**config.mk**
```make
export PLATFORM = asap7
export DESIGN_NAME = pipe_stage_reg
export DESIGN_NICKNAME = d
export VERILOG_FILES = /design/src/rtl/pipe_pkg.sv /design/src/rtl/pipe_sat_counter.sv /design/src/rtl/pipe_stage_reg.sv
export SDC_FILE = /design/constraint.sdc
export NUM_CORES = 1
export LEC_CHECK = 0
export ABC_CLOCK_PERIOD_IN_PS = 140
export BUFFER_PORTS_ARGS = -buffer_cell BUFx2_ASAP7_75t_R
export CAP_MARGIN = 20
export CORE_MARGIN = 1.2
export CORE_UTILIZATION = 40
export CORNER = TC
export DETAILED_ROUTE_END_ITERATION = 8
export PLACE_DENSITY = 0.82
export SYNTH_ARGS = -nofsm -noshare
export SYNTH_HDL_FRONTEND = slang
export SYNTH_SLANG_ARGS = --single-unit
```
**constraint.sdc**
```tcl
# times in ps, capacitances in fF
create_clock -name clk -period 140 [get_ports clk]
set_clock_uncertainty 10 [all_clocks]
set_input_delay 21 -clock clk [delete_from_list [all_inputs] [get_ports clk]]
set_output_delay 21 -clock clk [all_outputs]
set_load 0.5 [all_outputs]
```
**src/rtl/pipe_pkg.sv**
```systemverilog
// Shared constants for the MIPS pipeline stage registers: NOP encoding,
// exception codes and data-lane indices.
package pipe_pkg;

  localparam int unsigned EXC_W = 5;

  localparam logic [31:0] INS_NOP = 32'h0000_0000;

  localparam logic [EXC_W-1:0] EXC_INT  = 5'd0;
  localparam logic [EXC_W-1:0] EXC_ADEL = 5'd4;
  localparam logic [EXC_W-1:0] EXC_ADES = 5'd5;
  localparam logic [EXC_W-1:0] EXC_RI   = 5'd10;
  localparam logic [EXC_W-1:0] EXC_OV   = 5'd12;

  localparam int unsigned LANE_V1  = 0;
  localparam int unsigned LANE_V2  = 1;
  localparam int unsigned LANE_EXT = 2;

endpackage

```
**src/rtl/pipe_sat_counter.sv**
```systemverilog
// Saturating event counter: counts inc cycles, sticks at all-ones, cleared by
// the synchronous active-high reset.
module pipe_sat_counter #(
  parameter int unsigned CNT_W = 32
) (
  input  logic             clk,
  input  logic             reset,
  input  logic             inc,
  output logic [CNT_W-1:0] cnt
);

  logic [CNT_W-1:0] cnt_d;
  logic [CNT_W-1:0] cnt_q;

  // Next count: increment unless already saturated.
  always_comb begin
    cnt_d = cnt_q;
    if (inc && (cnt_q != {CNT_W{1'b1}})) begin
      cnt_d = cnt_q + {{(CNT_W-1){1'b0}}, 1'b1};
    end else begin
      cnt_d = cnt_q;
    end
  end

  // Count register.
  always_ff @(posedge clk) begin
    if (reset) begin
      cnt_q <= {CNT_W{1'b0}};
    end else begin
      cnt_q <= cnt_d;
    end
  end

  assign cnt = cnt_q;

endmodule

```
**src/rtl/pipe_stage_reg.sv**
```systemverilog
// Inter-stage pipeline register (D->E, E->M, M->W) with hold/bubble/flush.
// Define PIPE_PERF_CNT_EN to add the stall/bubble performance counters.
module pipe_stage_reg
  import pipe_pkg::*;
#(
  parameter int unsigned DATA_W    = 32,
  parameter int unsigned NUM_LANES = 3,
  parameter int unsigned EXC_W     = pipe_pkg::EXC_W,
  parameter int unsigned CNT_W     = 32
) (
  input  logic                        clk,
  input  logic                        reset,
  input  logic                        hold,
  input  logic                        bubble,
  input  logic                        flush,
  input  logic                        valid_i,
  input  logic [31:0]                 ins_i,
  input  logic [NUM_LANES*DATA_W-1:0] lane_i,
  input  logic [31:0]                 pc_i,
  input  logic [31:0]                 pc8_i,
  input  logic [EXC_W-1:0]            exc_i,
  input  logic                        bd_i,
  output logic                        valid_o,
  output logic [31:0]                 ins_o,
  output logic [NUM_LANES*DATA_W-1:0] lane_o,
  output logic [31:0]                 pc_o,
  output logic [31:0]                 pc8_o,
  output logic [EXC_W-1:0]            exc_o,
`ifdef PIPE_PERF_CNT_EN
  output logic [CNT_W-1:0]            stall_cnt_o,
  output logic [CNT_W-1:0]            bubble_cnt_o,
`endif
  output logic                        bd_o
);

  localparam int unsigned LW = NUM_LANES * DATA_W;

  logic          valid_d, valid_q;
  logic [31:0]   ins_d, ins_q;
  logic [LW-1:0] lane_d, lane_q;
  logic [31:0]   pc_d, pc_q;
  logic [31:0]   pc8_d, pc8_q;
  logic [EXC_W-1:0] exc_d, exc_q;
  logic          bd_d, bd_q;

  // Next stage contents, priority flush > hold > bubble > load.
  always_comb begin
    valid_d = valid_q;
    ins_d   = ins_q;
    lane_d  = lane_q;
    pc_d    = pc_q;
    pc8_d   = pc8_q;
    exc_d   = exc_q;
    bd_d    = bd_q;
    if (flush) begin
      valid_d = 1'b0;
      ins_d   = 32'h0000_0000;
      lane_d  = {LW{1'b0}};
      pc_d    = 32'h0000_0000;
      pc8_d   = 32'h0000_0000;
      exc_d   = {EXC_W{1'b0}};
      bd_d    = 1'b0;
    end else if (hold) begin
      valid_d = valid_q;
    end else if (bubble) begin
      // PC/BD keep flowing so an exception on the bubble reports correct EPC/BD.
      valid_d = 1'b0;
      ins_d   = INS_NOP;
      lane_d  = {LW{1'b0}};
      pc_d    = pc_i;
      pc8_d   = 32'h0000_0000;
      exc_d   = {EXC_W{1'b0}};
      bd_d    = bd_i;
    end else begin
      valid_d = valid_i;
      ins_d   = ins_i;
      lane_d  = lane_i;
      pc_d    = pc_i;
      pc8_d   = pc8_i;
      exc_d   = exc_i;
      bd_d    = bd_i;
    end
  end

  // Stage register.
  always_ff @(posedge clk) begin
    if (reset) begin
      valid_q <= 1'b0;
      ins_q   <= 32'h0000_0000;
      lane_q  <= {LW{1'b0}};
      pc_q    <= 32'h0000_0000;
      pc8_q   <= 32'h0000_0000;
      exc_q   <= {EXC_W{1'b0}};
      bd_q    <= 1'b0;
    end else begin
      valid_q <= valid_d;
      ins_q   <= ins_d;
      lane_q  <= lane_d;
      pc_q    <= pc_d;
      pc8_q   <= pc8_d;
      exc_q   <= exc_d;
      bd_q    <= bd_d;
    end
  end

  assign valid_o = valid_q;
  assign ins_o   = ins_q;
  assign lane_o  = lane_q;
  assign pc_o    = pc_q;
  assign pc8_o   = pc8_q;
  assign exc_o   = exc_q;
  assign bd_o    = bd_q;

`ifdef PIPE_PERF_CNT_EN
  logic stall_inc_s;
  logic bubble_inc_s;

  assign stall_inc_s  = hold & ~flush;
  assign bubble_inc_s = bubble & ~hold & ~flush;

  pipe_sat_counter #(.CNT_W(CNT_W)) u_stall_cnt (
    .clk   (clk),
    .reset (reset),
    .inc   (stall_inc_s),
    .cnt   (stall_cnt_o)
  );

  pipe_sat_counter #(.CNT_W(CNT_W)) u_bubble_cnt (
    .clk   (clk),
    .reset (reset),
    .inc   (bubble_inc_s),
    .cnt   (bubble_cnt_o)
  );
`else
  if (CNT_W < 1) begin : g_bad_cnt_w
    $error("CNT_W must be at least 1");
  end
`endif

endmodule

```
==> run metrics, run 1 <==
post-route minimum period=~220 ps; DP Cell Count=between 1000 and 1500; Antenna Nets Post-Route=0; CP max FO=2; Cell Rows=64; routability congestion estimate=just under 0.6; critical path type=reg -> out; most frequent cell after synthesis=INVx1; hold endpoint=ins_o[1]$_SDFFE_PP0N_; count of final setup violators=about 270; Layout area overhead=70.81%; slew margin rel.=about four fifths; maximum vdd ir drop=9669 uV; Post-synth top flop=DFFHQNx1; full die area=between 400 and 500 um2; vias in the first global route=10970; Synth Register Bits=~200; filler cell count=approximately 960; Async S/R FF share, synth=0%; Chip Width=between 20 and 25 um; Synth area leader=DFFHQNx1; RR Startpoint=lane_o[42]$_SDFFE_PP0N_; n_diodes=0; vias per inst=approximately 6.5; sequential-to-total area share from yosys stat=46.42%; Tot Pwr=slightly above 4000 uW; worst skew pair latency=87 ps; f_max=between 4000 and 5000 MHz; Synth top area share=a little under half; CTS max path bufs=2; share of post-route cells with drive strength above 1=76.46%; global-route wire length before repair=between 5000 and 6000 um; syn_area_per_cell=between 0.1 and 0.15 um2; worst min-delay path startpoint=bubble; post-route insts no fill=2048; Area contributors post-synth=DFFHQNx1 (46%), AND2x4 (12%), AO22x2 (12%); DR WL/cell=2.431 um; setup ws final=-77.96 ps; Tightest Pin Transition=~64 ps; CTS tree=done; status=finished, violations left; DRT iter0 DRCs=200; Worst setup SP type=register; vias=roughly 13000; PD cells=around 19000 mW/mm2; critical path endpoint category=output pin; slowest stage cell, crit path=DFFHQNx1; Distinct cells, synth=16; CTS Buf Count=17; clk root buf=BUFx4; Slowest Stage Delay on Critical Path=about 57 ps; failing checks=setup timing; CTS sink count=199; Crit path arrival time=approximately 190 ps; flop-to-flop setup slack=-19 ps; post-route DRC violation count=0; IO Port Bufs=~400; Post-synth top cells=INVx1 (201), DFFHQNx1 (199), AND2x4 (101), AO22x2 (100); pin count of the biggest net entering global routing=48; clock-pin slew on the worst setup and hold paths=between 20 and 25 ps; Pins Over Slew Limit=0; GRT overflow=0; Die Height=approximately 20 um; All-Layer GR Usage=a little under an eighth; RSZ-0062 raised after global routing=yes; routed wire length=between 4000 and 5000 um; Final nets=approximately 2100; Starting Density=slightly above 40%; DP Worst Slack=-50.33 ps; Post-Syn Instances=about 870; first drt pass iteration count=4; Worst EP required=between 100 and 150 ps; Final Cycle Share=155.7%; Core Region=just over 300 um2; post-detail-place hpwl=~2500 um; RR Endpoint=lane_o[42]$_SDFFE_PP0N_; syn_nets=1069; I/O Pins=just over 400; worst-path cell chain=INVx1, BUFx3; warning count from the yosys run=1; R2R cell count=4; H-tree depth=4; Leak=around 0.23 uW; synthesized area=around 130 um2; max_cap viols=0; final hold vios=0; hold depth=5; min-delay worst type=in -> reg
## how the worst max path moves through the flow
stage / from / cells after the start / to
detailed placement: hold / 6 / lane_o[78]$_SDFFE_PP0N_
floorplan: bubble / 5 / lane_o[10]$_SDFFE_PP0N_
global route: pc_o[19]$_SDFFE_PP0N_ / 2 / pc_o[19]
CTS: exc_o[3]$_SDFFE_PP0N_ / 2 / exc_o[3]
global placement: hold / 6 / lane_o[78]$_SDFFE_PP0N_
finish: pc_o[19]$_SDFFE_PP0N_ / 2 / pc_o[19]
## worst max-delay path: cells and delay by family, from the launching register on
family,cells,cell delay [ps]
buffers and inverters,2,42
flip-flops,1,57
## power by group
part	internal [uW]	switching, uW	leakage [uW]
sequential	1730	14.3	0.0439
clock	853	666	0.00923
combinational	489	298	0.180
total	3070	979	0.233
## cell usage in the layout (no fill, tap or decap)
cell	count
BUFx2	779
BUFx3	281
DFFHQNx1	199
INVx1	195
AO22x2	108
AND2x4	101
AND2x2	65
AO22x1	57
OR2x2	33
OA211x2	33
BUFx6f	26
BUFx10	20
INVx2	6
BUFx24	3
NOR2x2	2
BUFx4	2
INVx5	2
CKINVDCx5p33	2
INVx6	2
AND3x1	1
OA21x2	1
BUFx4f	1
INVx3	1
## kinds of logic (layout without fill, tap and decap cells)
kind of cell    after synthesis  in the layout  synth area share, %
compound gates              199            199                21.65
flops                       199            199                46.42
simple gates                202            202                18.94
buf+inv                     265           1320                12.99
## state kept, by name (all words and copies together) (netlist names)
signal,flops
exc_o,5
bd_o,1
valid_o,1
pc8_o,32
pc_o,32
lane_o,96
ins_o,32
## metal layers
layer / track usage, % / wire [um] / vias to the layer above
M4: 6.042 / 641 / 322
M2: 21.34 / 1448 / 6790
M7: 0 / 1 / -
M1: - / - / 4823
M3: 24.35 / 2583 / 1278
M6: 0 / 0 / 2
M5: 4.517 / 304 / 2
## area by class of cell
cell class | count | area [um2] | area share, %
multi-input cells | 401 | 50.86 | 23.82
clock inverters | 7 | 1.152 | 0.5394
clock buffers | 25 | 5.482 | 2.567
inverters | 201 | 8.879 | 4.158
repair buffers | 1087 | 85.40 | 39.99
flip-flops and latches | 199 | 58.03 | 27.18
well taps | 128 | 3.732 | 1.748
## what timing repair did
action | 4_1_cts | 5_1_grt
setup endpoints to repair | 199 | 240
resized for setup | 204 | 8
pin swaps | 3 | 0
setup buffers | 39 | 47
hold endpoints to repair | 199 | 199
hold buffers | 290 | 286
## stage by stage
step / setup TNS (ps) / util [%] / hold slack, ps / cell area (um2)
6_report: -13658 / 70.19 / 5.327 / 213.5
5_1_grt: -15777 / 70.19 / 0.7379 / 213.5
4_1_cts: -13036 / 62.52 / -43.29 / 190.2
3_5_place_dp: -8811 / 51.35 / 50.78 / 156.2
3_3_place_gp: -8441 / 51.35 / 50.67 / 156.2
2_1_floorplan: -1014 / - / 33.95 / 125.2
Power figures use the tool's default switching activity.
==> run 2, diff against run 1 <==
--- a/config.mk
+++ b/config.mk
@@ -12,7 +12,9 @@
 export CORE_UTILIZATION = 40
 export CORNER = TC
 export DETAILED_ROUTE_END_ITERATION = 8
-export PLACE_DENSITY = 0.82
+export MAX_ROUTING_LAYER = M5
+export PLACE_DENSITY_LB_ADDON = 0.15
+export REMOVE_ABC_BUFFERS = 1
 export SYNTH_ARGS = -nofsm -noshare
 export SYNTH_HDL_FRONTEND = slang
 export SYNTH_SLANG_ARGS = --single-unit
==> run metrics, run 2 (synthesis results as in run 1) <==
status=finished, violations left; failing checks=setup timing; CTS tree=done; Worst EP required=109 ps (about the same); share of post-route cells with drive strength above 1=75.38% (-1.1 points); n_diodes=0 (unchanged); Tot Pwr=3795 uW (-6.3%); slew margin rel.=74.72% (-5.2 points); post-route minimum period=209.4 ps (-8.535 ps); Die Height=20.08 um (unchanged); Antenna Nets Post-Route=0 (unchanged); GRT overflow=0 (unchanged); CTS Buf Count=17 (unchanged); DR WL/cell=1.981 um (-19%); first drt pass iteration count=6 (+2); CTS sink count=199 (unchanged); CTS max path bufs=2 (unchanged); H-tree depth=4 (unchanged); area of the multi-input gates=50.77 um2 (-0.17%); Register Area=58.03 um2 (unchanged); full die area=403.1 um2 (unchanged); routability congestion estimate=0.6030 (+2.7%); Pins Over Slew Limit=0 (unchanged); PD cells=18180 mW/mm2 (-4.2%); Fin Setup TNS=-12207 ps (+1451 ps); RR Endpoint=lane_o[31]$_SDFFE_PP0N_; worst skew pair latency=86 ps (-2 ps); Setup crit start=lane_o[31]$_SDFFE_PP0N_; Chip Width=20.08 um (unchanged); Core Region=304.2 um2 (unchanged); worst hold slack=4.805 ps (-0.5217 ps); I/O Pins=403 (unchanged); Layout area overhead=67.03%; routed wire length=3988 um (-20%); most frequent cells in the layout=BUFx2 (774), BUFx3 (253), INVx1 (201), DFFHQNx1 (199), AO22x2 (102); setup ws final=-69.42 ps (+8.535 ps); Crit path arrival time=178 ps (-9 ps); Tightest Pin Transition=80.91 ps (+16.48 ps); CP max FO=2 (unchanged); DP Worst Slack=-60.64 ps (-10.31 ps); Final nets=2077 (-1.6%); Leak=0.2246 uW (-3.7%); max reg flops=96 (unchanged); Worst setup SP type=register; maximum vdd ir drop=7072 uV (-27%); flop-to-flop setup slack=-14 ps (+5 ps); RSZ-0062 raised after global routing=yes; Cell Rows=64 (unchanged); leading cell type in the layout, fill and taps excluded=BUFx2; min-delay worst type=in -> reg; design area=208.8 um2 (-2.2%); vias=11880 (-10%); worst min-delay path startpoint=hold; count of final setup violators=232 (-15%); R2R cell count=4 (unchanged); Starting Density=41.09% (unchanged); filler cell count=1239 (+29%); DRT iter0 DRCs=160 (-20%); clk root buf=BUFx4; max_cap viols=0 (unchanged); critical path endpoint category=output pin; post-route DRC violation count=0 (unchanged); All-Layer GR Usage=13.17% (+1.6 points); RR Startpoint=lane_o[31]$_SDFFE_PP0N_; IO Port Bufs=402 (unchanged); global-route wire length before repair=5241 um (-11%); post-place instance area=156.1 um2 (about the same); post-detail-place hpwl=2381 um (-3.6%); hold endpoint=lane_o[43]$_SDFFE_PP0N_; final hold vios=0 (unchanged); critical path type=reg -> out; vias in the first global route=10120 (-7.8%); clock-pin slew on the worst setup and hold paths=19 ps (about the same); Final Cycle Share=149.6% (-6.1 points); pin count of the biggest net entering global routing=44 (-8.3%); vias per inst=5.902 (-8.6%); f_max=4775 MHz (+4.1%); hold depth=5 (unchanged)
[run 2: cell count changes in the layout (fill, tap and decap cells not counted), sizes merged]
| cell | before | now |
|---|---|---|
| BUF | 1112 | 1074 |
| INV | 206 | 211 |
| CKINVDC | 2 | 0 |
[run 2: layout make-up]
type	instances	share of cell area [%]
clock inverter	10	0.5097
multi-input combinational	401	24.31
clock buffer	21	1.920
timing repair buffer	1053	39.47
sequential	199	27.79
inverter	201	4.211
tap	128	1.788
[run 2: per-layer routing]
metal	part of all wire [%]	track usage, %	wire length, um
M7	0	-	0
M6	0	-	0
M5	5.0	3.562	200
M4	12	5.354	492
M3	46	18.30	1836
M2	37	22.71	1457
[run 2: worst max path at each step]
stage | end
final | lane_o[31]
after global placement | lane_o[80]$_SDFFE_PP0N_
after detailed placement | lane_o[80]$_SDFFE_PP0N_
after CTS | lane_o[66]
after floorplan | bd_o$_SDFFE_PP0N_
after global routing | lane_o[66]
[run 2: repair_timing]
item,CTS,global route
setup buffers,23,22
setup endpoints to repair,199,221
pin swaps,2,2
resized for setup,199,2
hold buffers,287,285
hold endpoints to repair,199,199
[run 2: power breakdown]
part,total [uW],internal (uW),switching [uW]
Sequential,1740,1730,11.6
Clock,1300,631,671
Combinational,753,480,273
[run 2: critical path, stage by stage, from the launching register on]
cell and delay [ps]:
DFFHQNx1 54, INVx1 18, BUFx3 20
[run 2: metrics by stage]
| stage | util (%) | instances |
|---|---|---|
| after floorplan | - | 801 |
| after global placement | 51.32 | 1376 |
| after detailed placement | 51.32 | 1376 |
| after CTS | 61.48 | 1717 |
| after global routing | 68.64 | 2013 |
| final | 68.64 | 2013 |
==> run 3, diff against run 2 <==
--- a/config.mk
+++ b/config.mk
@@ -5,10 +5,10 @@
 export SDC_FILE = /design/constraint.sdc
 export NUM_CORES = 1
 export LEC_CHECK = 0
+export ABC_AREA = 1
 export ABC_CLOCK_PERIOD_IN_PS = 140
 export BUFFER_PORTS_ARGS = -buffer_cell BUFx2_ASAP7_75t_R
 export CAP_MARGIN = 20
-export CORE_MARGIN = 1.2
 export CORE_UTILIZATION = 40
 export CORNER = TC
 export DETAILED_ROUTE_END_ITERATION = 8
==> run metrics, run 3 <==
status=finished, violations left; failing checks=setup timing; CTS sink count=199 (unchanged); first drt pass iteration count=4 (-2); Post-synth top flop=DFFHQNx1; routed wire length=4832 um (+21%); Leak=0.2780 uW (+24%); Tightest Pin Transition=88.06 ps (+7.148 ps); vias=15000 (+26%); clock-pin slew on the worst setup and hold paths=18 ps (about the same); f_max=4712 MHz (-1.3%); Fin Setup TNS=-12839 ps (-632.0 ps); Final Cycle Share=151.6% (+2.0 points); PD cells=15730 mW/mm2 (-13%); final hold vios=0 (unchanged); worst min-delay path startpoint=bubble; Final nets=2714 (+31%); vias in the first global route=11880 (+17%); warning count from the yosys run=1 (unchanged); leading cell type in the layout, fill and taps excluded=BUFx2; Worst EP required=109 ps (about the same); DP Worst Slack=-48.93 ps (+11.71 ps); CTS max path bufs=2 (unchanged); global-route wire length before repair=5681 um (+8.4%); critical path type=reg -> out; filler cell count=1226 (-1.0%); Distinct cells, synth=12 (-4); vias per inst=5.648 (-4.3%); Starting Density=40.96% (-0.14 points); CTS tree=done; Tot Pwr=3987 uW (+5.0%); most frequent cells in the layout=BUFx2 (988), BUFx3 (471), NAND2x1 (389), AOI21x1 (199), DFFHQNx1 (199); Antenna Nets Post-Route=0 (unchanged); syn_area_per_cell=0.1241 um2 (-14%); n_diodes=0 (unchanged); Crit path arrival time=181 ps (+3 ps); Synth top area share=43.95% (-2.5 points); pin count of the biggest net entering global routing=38 (-14%); Pins Over Slew Limit=0 (unchanged); CP max FO=2 (unchanged); Async S/R FF share, synth=0% (unchanged); Die Height=20.17 um (+0.45%); flop-to-flop setup slack=-15 ps (-2 ps); count of final setup violators=263 (+13%); post-route DRC violation count=0 (unchanged); IO Port Bufs=402 (unchanged); H-tree depth=4 (unchanged); synthesized area=132.0 um2 (+5.6%); clk root buf=BUFx4; slew margin rel.=72.48% (-2.2 points); RR Startpoint=pc8_o[13]$_SDFFE_PP0N_; full die area=406.7 um2 (+0.90%); Area contributors post-synth=DFFHQNx1 (44%), NAND2x1 (26%), AOI21x1 (18%); share of post-route cells with drive strength above 1=61.51% (-14 points); setup ws final=-72.22 ps (-2.793 ps); critical path endpoint category=output pin; R2R cell count=5 (+1); DR WL/cell=1.820 um (-8.1%); DRT iter0 DRCs=196 (+23%); hold endpoint=pc8_o[26]$_SDFFE_PP0N_; I/O Pins=403 (unchanged); max reg flops=96 (unchanged); max_cap viols=0 (unchanged); hold depth=6 (+1); GRT overflow=0 (unchanged); Post-Syn Instances=1064 (+23%); RSZ-0062 raised after global routing=yes; CTS Buf Count=17 (unchanged); worst hold slack=7.127 ps (+2.322 ps); Layout area overhead=92.01%; Cell Rows=66 (+3.1%); post-route minimum period=212.2 ps (+2.793 ps); Core Region=322.4 um2 (+6.0%); Synth area leader=DFFHQNx1; worst skew pair latency=88 ps (+2 ps); sequential-to-total area share from yosys stat=43.95% (-2.5 points); Synth Register Bits=199 (unchanged); Setup crit start=pc8_o[13]$_SDFFE_PP0N_; post-detail-place hpwl=2492 um (+4.6%); maximum vdd ir drop=9846 uV (+39%); min-delay worst type=in -> reg; most frequent cell after synthesis=NAND2x1; Chip Width=20.17 um (+0.45%); routability congestion estimate=0.6054 (+0.40%); Post-synth top cells=NAND2x1 (398), AOI21x1 (199), DFFHQNx1 (199), INVx1 (199), BUFx2 (25); RR Endpoint=pc8_o[13]$_SDFFE_PP0N_; All-Layer GR Usage=14.11% (+0.94 points); Worst setup SP type=register
==> run 3: changes by cell type after synthesis, moves of 11 or more <==
cell,before,now
NAND2x1,0,398
AOI21x1,0,199
AND2x4,101,0
AO22x2,100,0
AND2x2,65,0
AO22x1,65,0
OA211x2,33,0
OR2x2,33,1
BUFx6f,7,21
BUFx2,37,25
BUFx12f,11,0
==> run 3: metrics by stage <==
step                util, %  instances  instance area (um2)
finish                78.64       2655                253.5
global route          78.64       2655                253.5
CTS                   65.88       2127                212.4
detailed placement    50.76       1573                163.6
global placement      50.76       1573                163.6
floorplan                 -        998                125.1
==> run 3: cells by family after synthesis <==
group                  Yosys count  share of synthesized area [%]
AND/OR/NAND/NOR                400                          26.55
buffers and inverters          266                          11.93
AO/OA/AOI/OAI                  199                          17.58
flip-flops                     199                          43.95
==> run 3: routing by layer <==
layer	global-route usage (%)	up-vias	wire, um
M6	-	0	0
M7	-	-	0
M5	4.026	0	271
M1	-	6028	-
M4	5.705	260	507
M3	21.42	961	2543
M2	22.04	7747	1510
==> run 3: where the power goes <==
group          internal (uW)  total (uW)  switching (uW)
Sequential              1730        1740            11.8
Combinational            519         915             396
Clock                    715        1330             616
Total                   2960        3990            1020
==> run 3: worst max path at each step <==
stage	endpoint	slack, ps
2_1_floorplan	bd_o$_SDFFE_PP0N_	-439
3_3_place_gp	ins_o[9]$_SDFFE_PP0N_	-49
3_5_place_dp	lane_o[32]$_SDFFE_PP0N_	-49
4_1_cts	lane_o[5]	-70
5_1_grt	pc8_o[13]	-85
6_report	pc8_o[13]	-72
==> run 3: area by class of cell <==
| cell class | instances | area (um2) | share of cell area [%] |
|---|---|---|---|
| well taps | 132 | 3.849 | 1.518 |
| multi-input cells | 599 | 58.79 | 23.19 |
| inverters | 200 | 8.981 | 3.543 |
| repair buffers | 1493 | 118.6 | 46.79 |
| flip-flops and latches | 199 | 58.03 | 22.89 |
| clock buffers | 29 | 4.986 | 1.967 |
| clock inverters | 3 | 0.2770 | 0.1093 |
==> run 3: critical path, cell delays in order, from the launching register on <==
cell and delay (ps):
DFFHQNx1 54, INVx1 18, BUFx3 21
==> run 3: timing repair <==
action / in CTS / in global routing
resized for setup: 205 / 44
endpoints found under the setup margin: 199 / 199
hold buffers: 357 / 443
hold endpoints to repair: 199 / 175
setup buffers: 165 / 85
pin swaps: 0 / 22
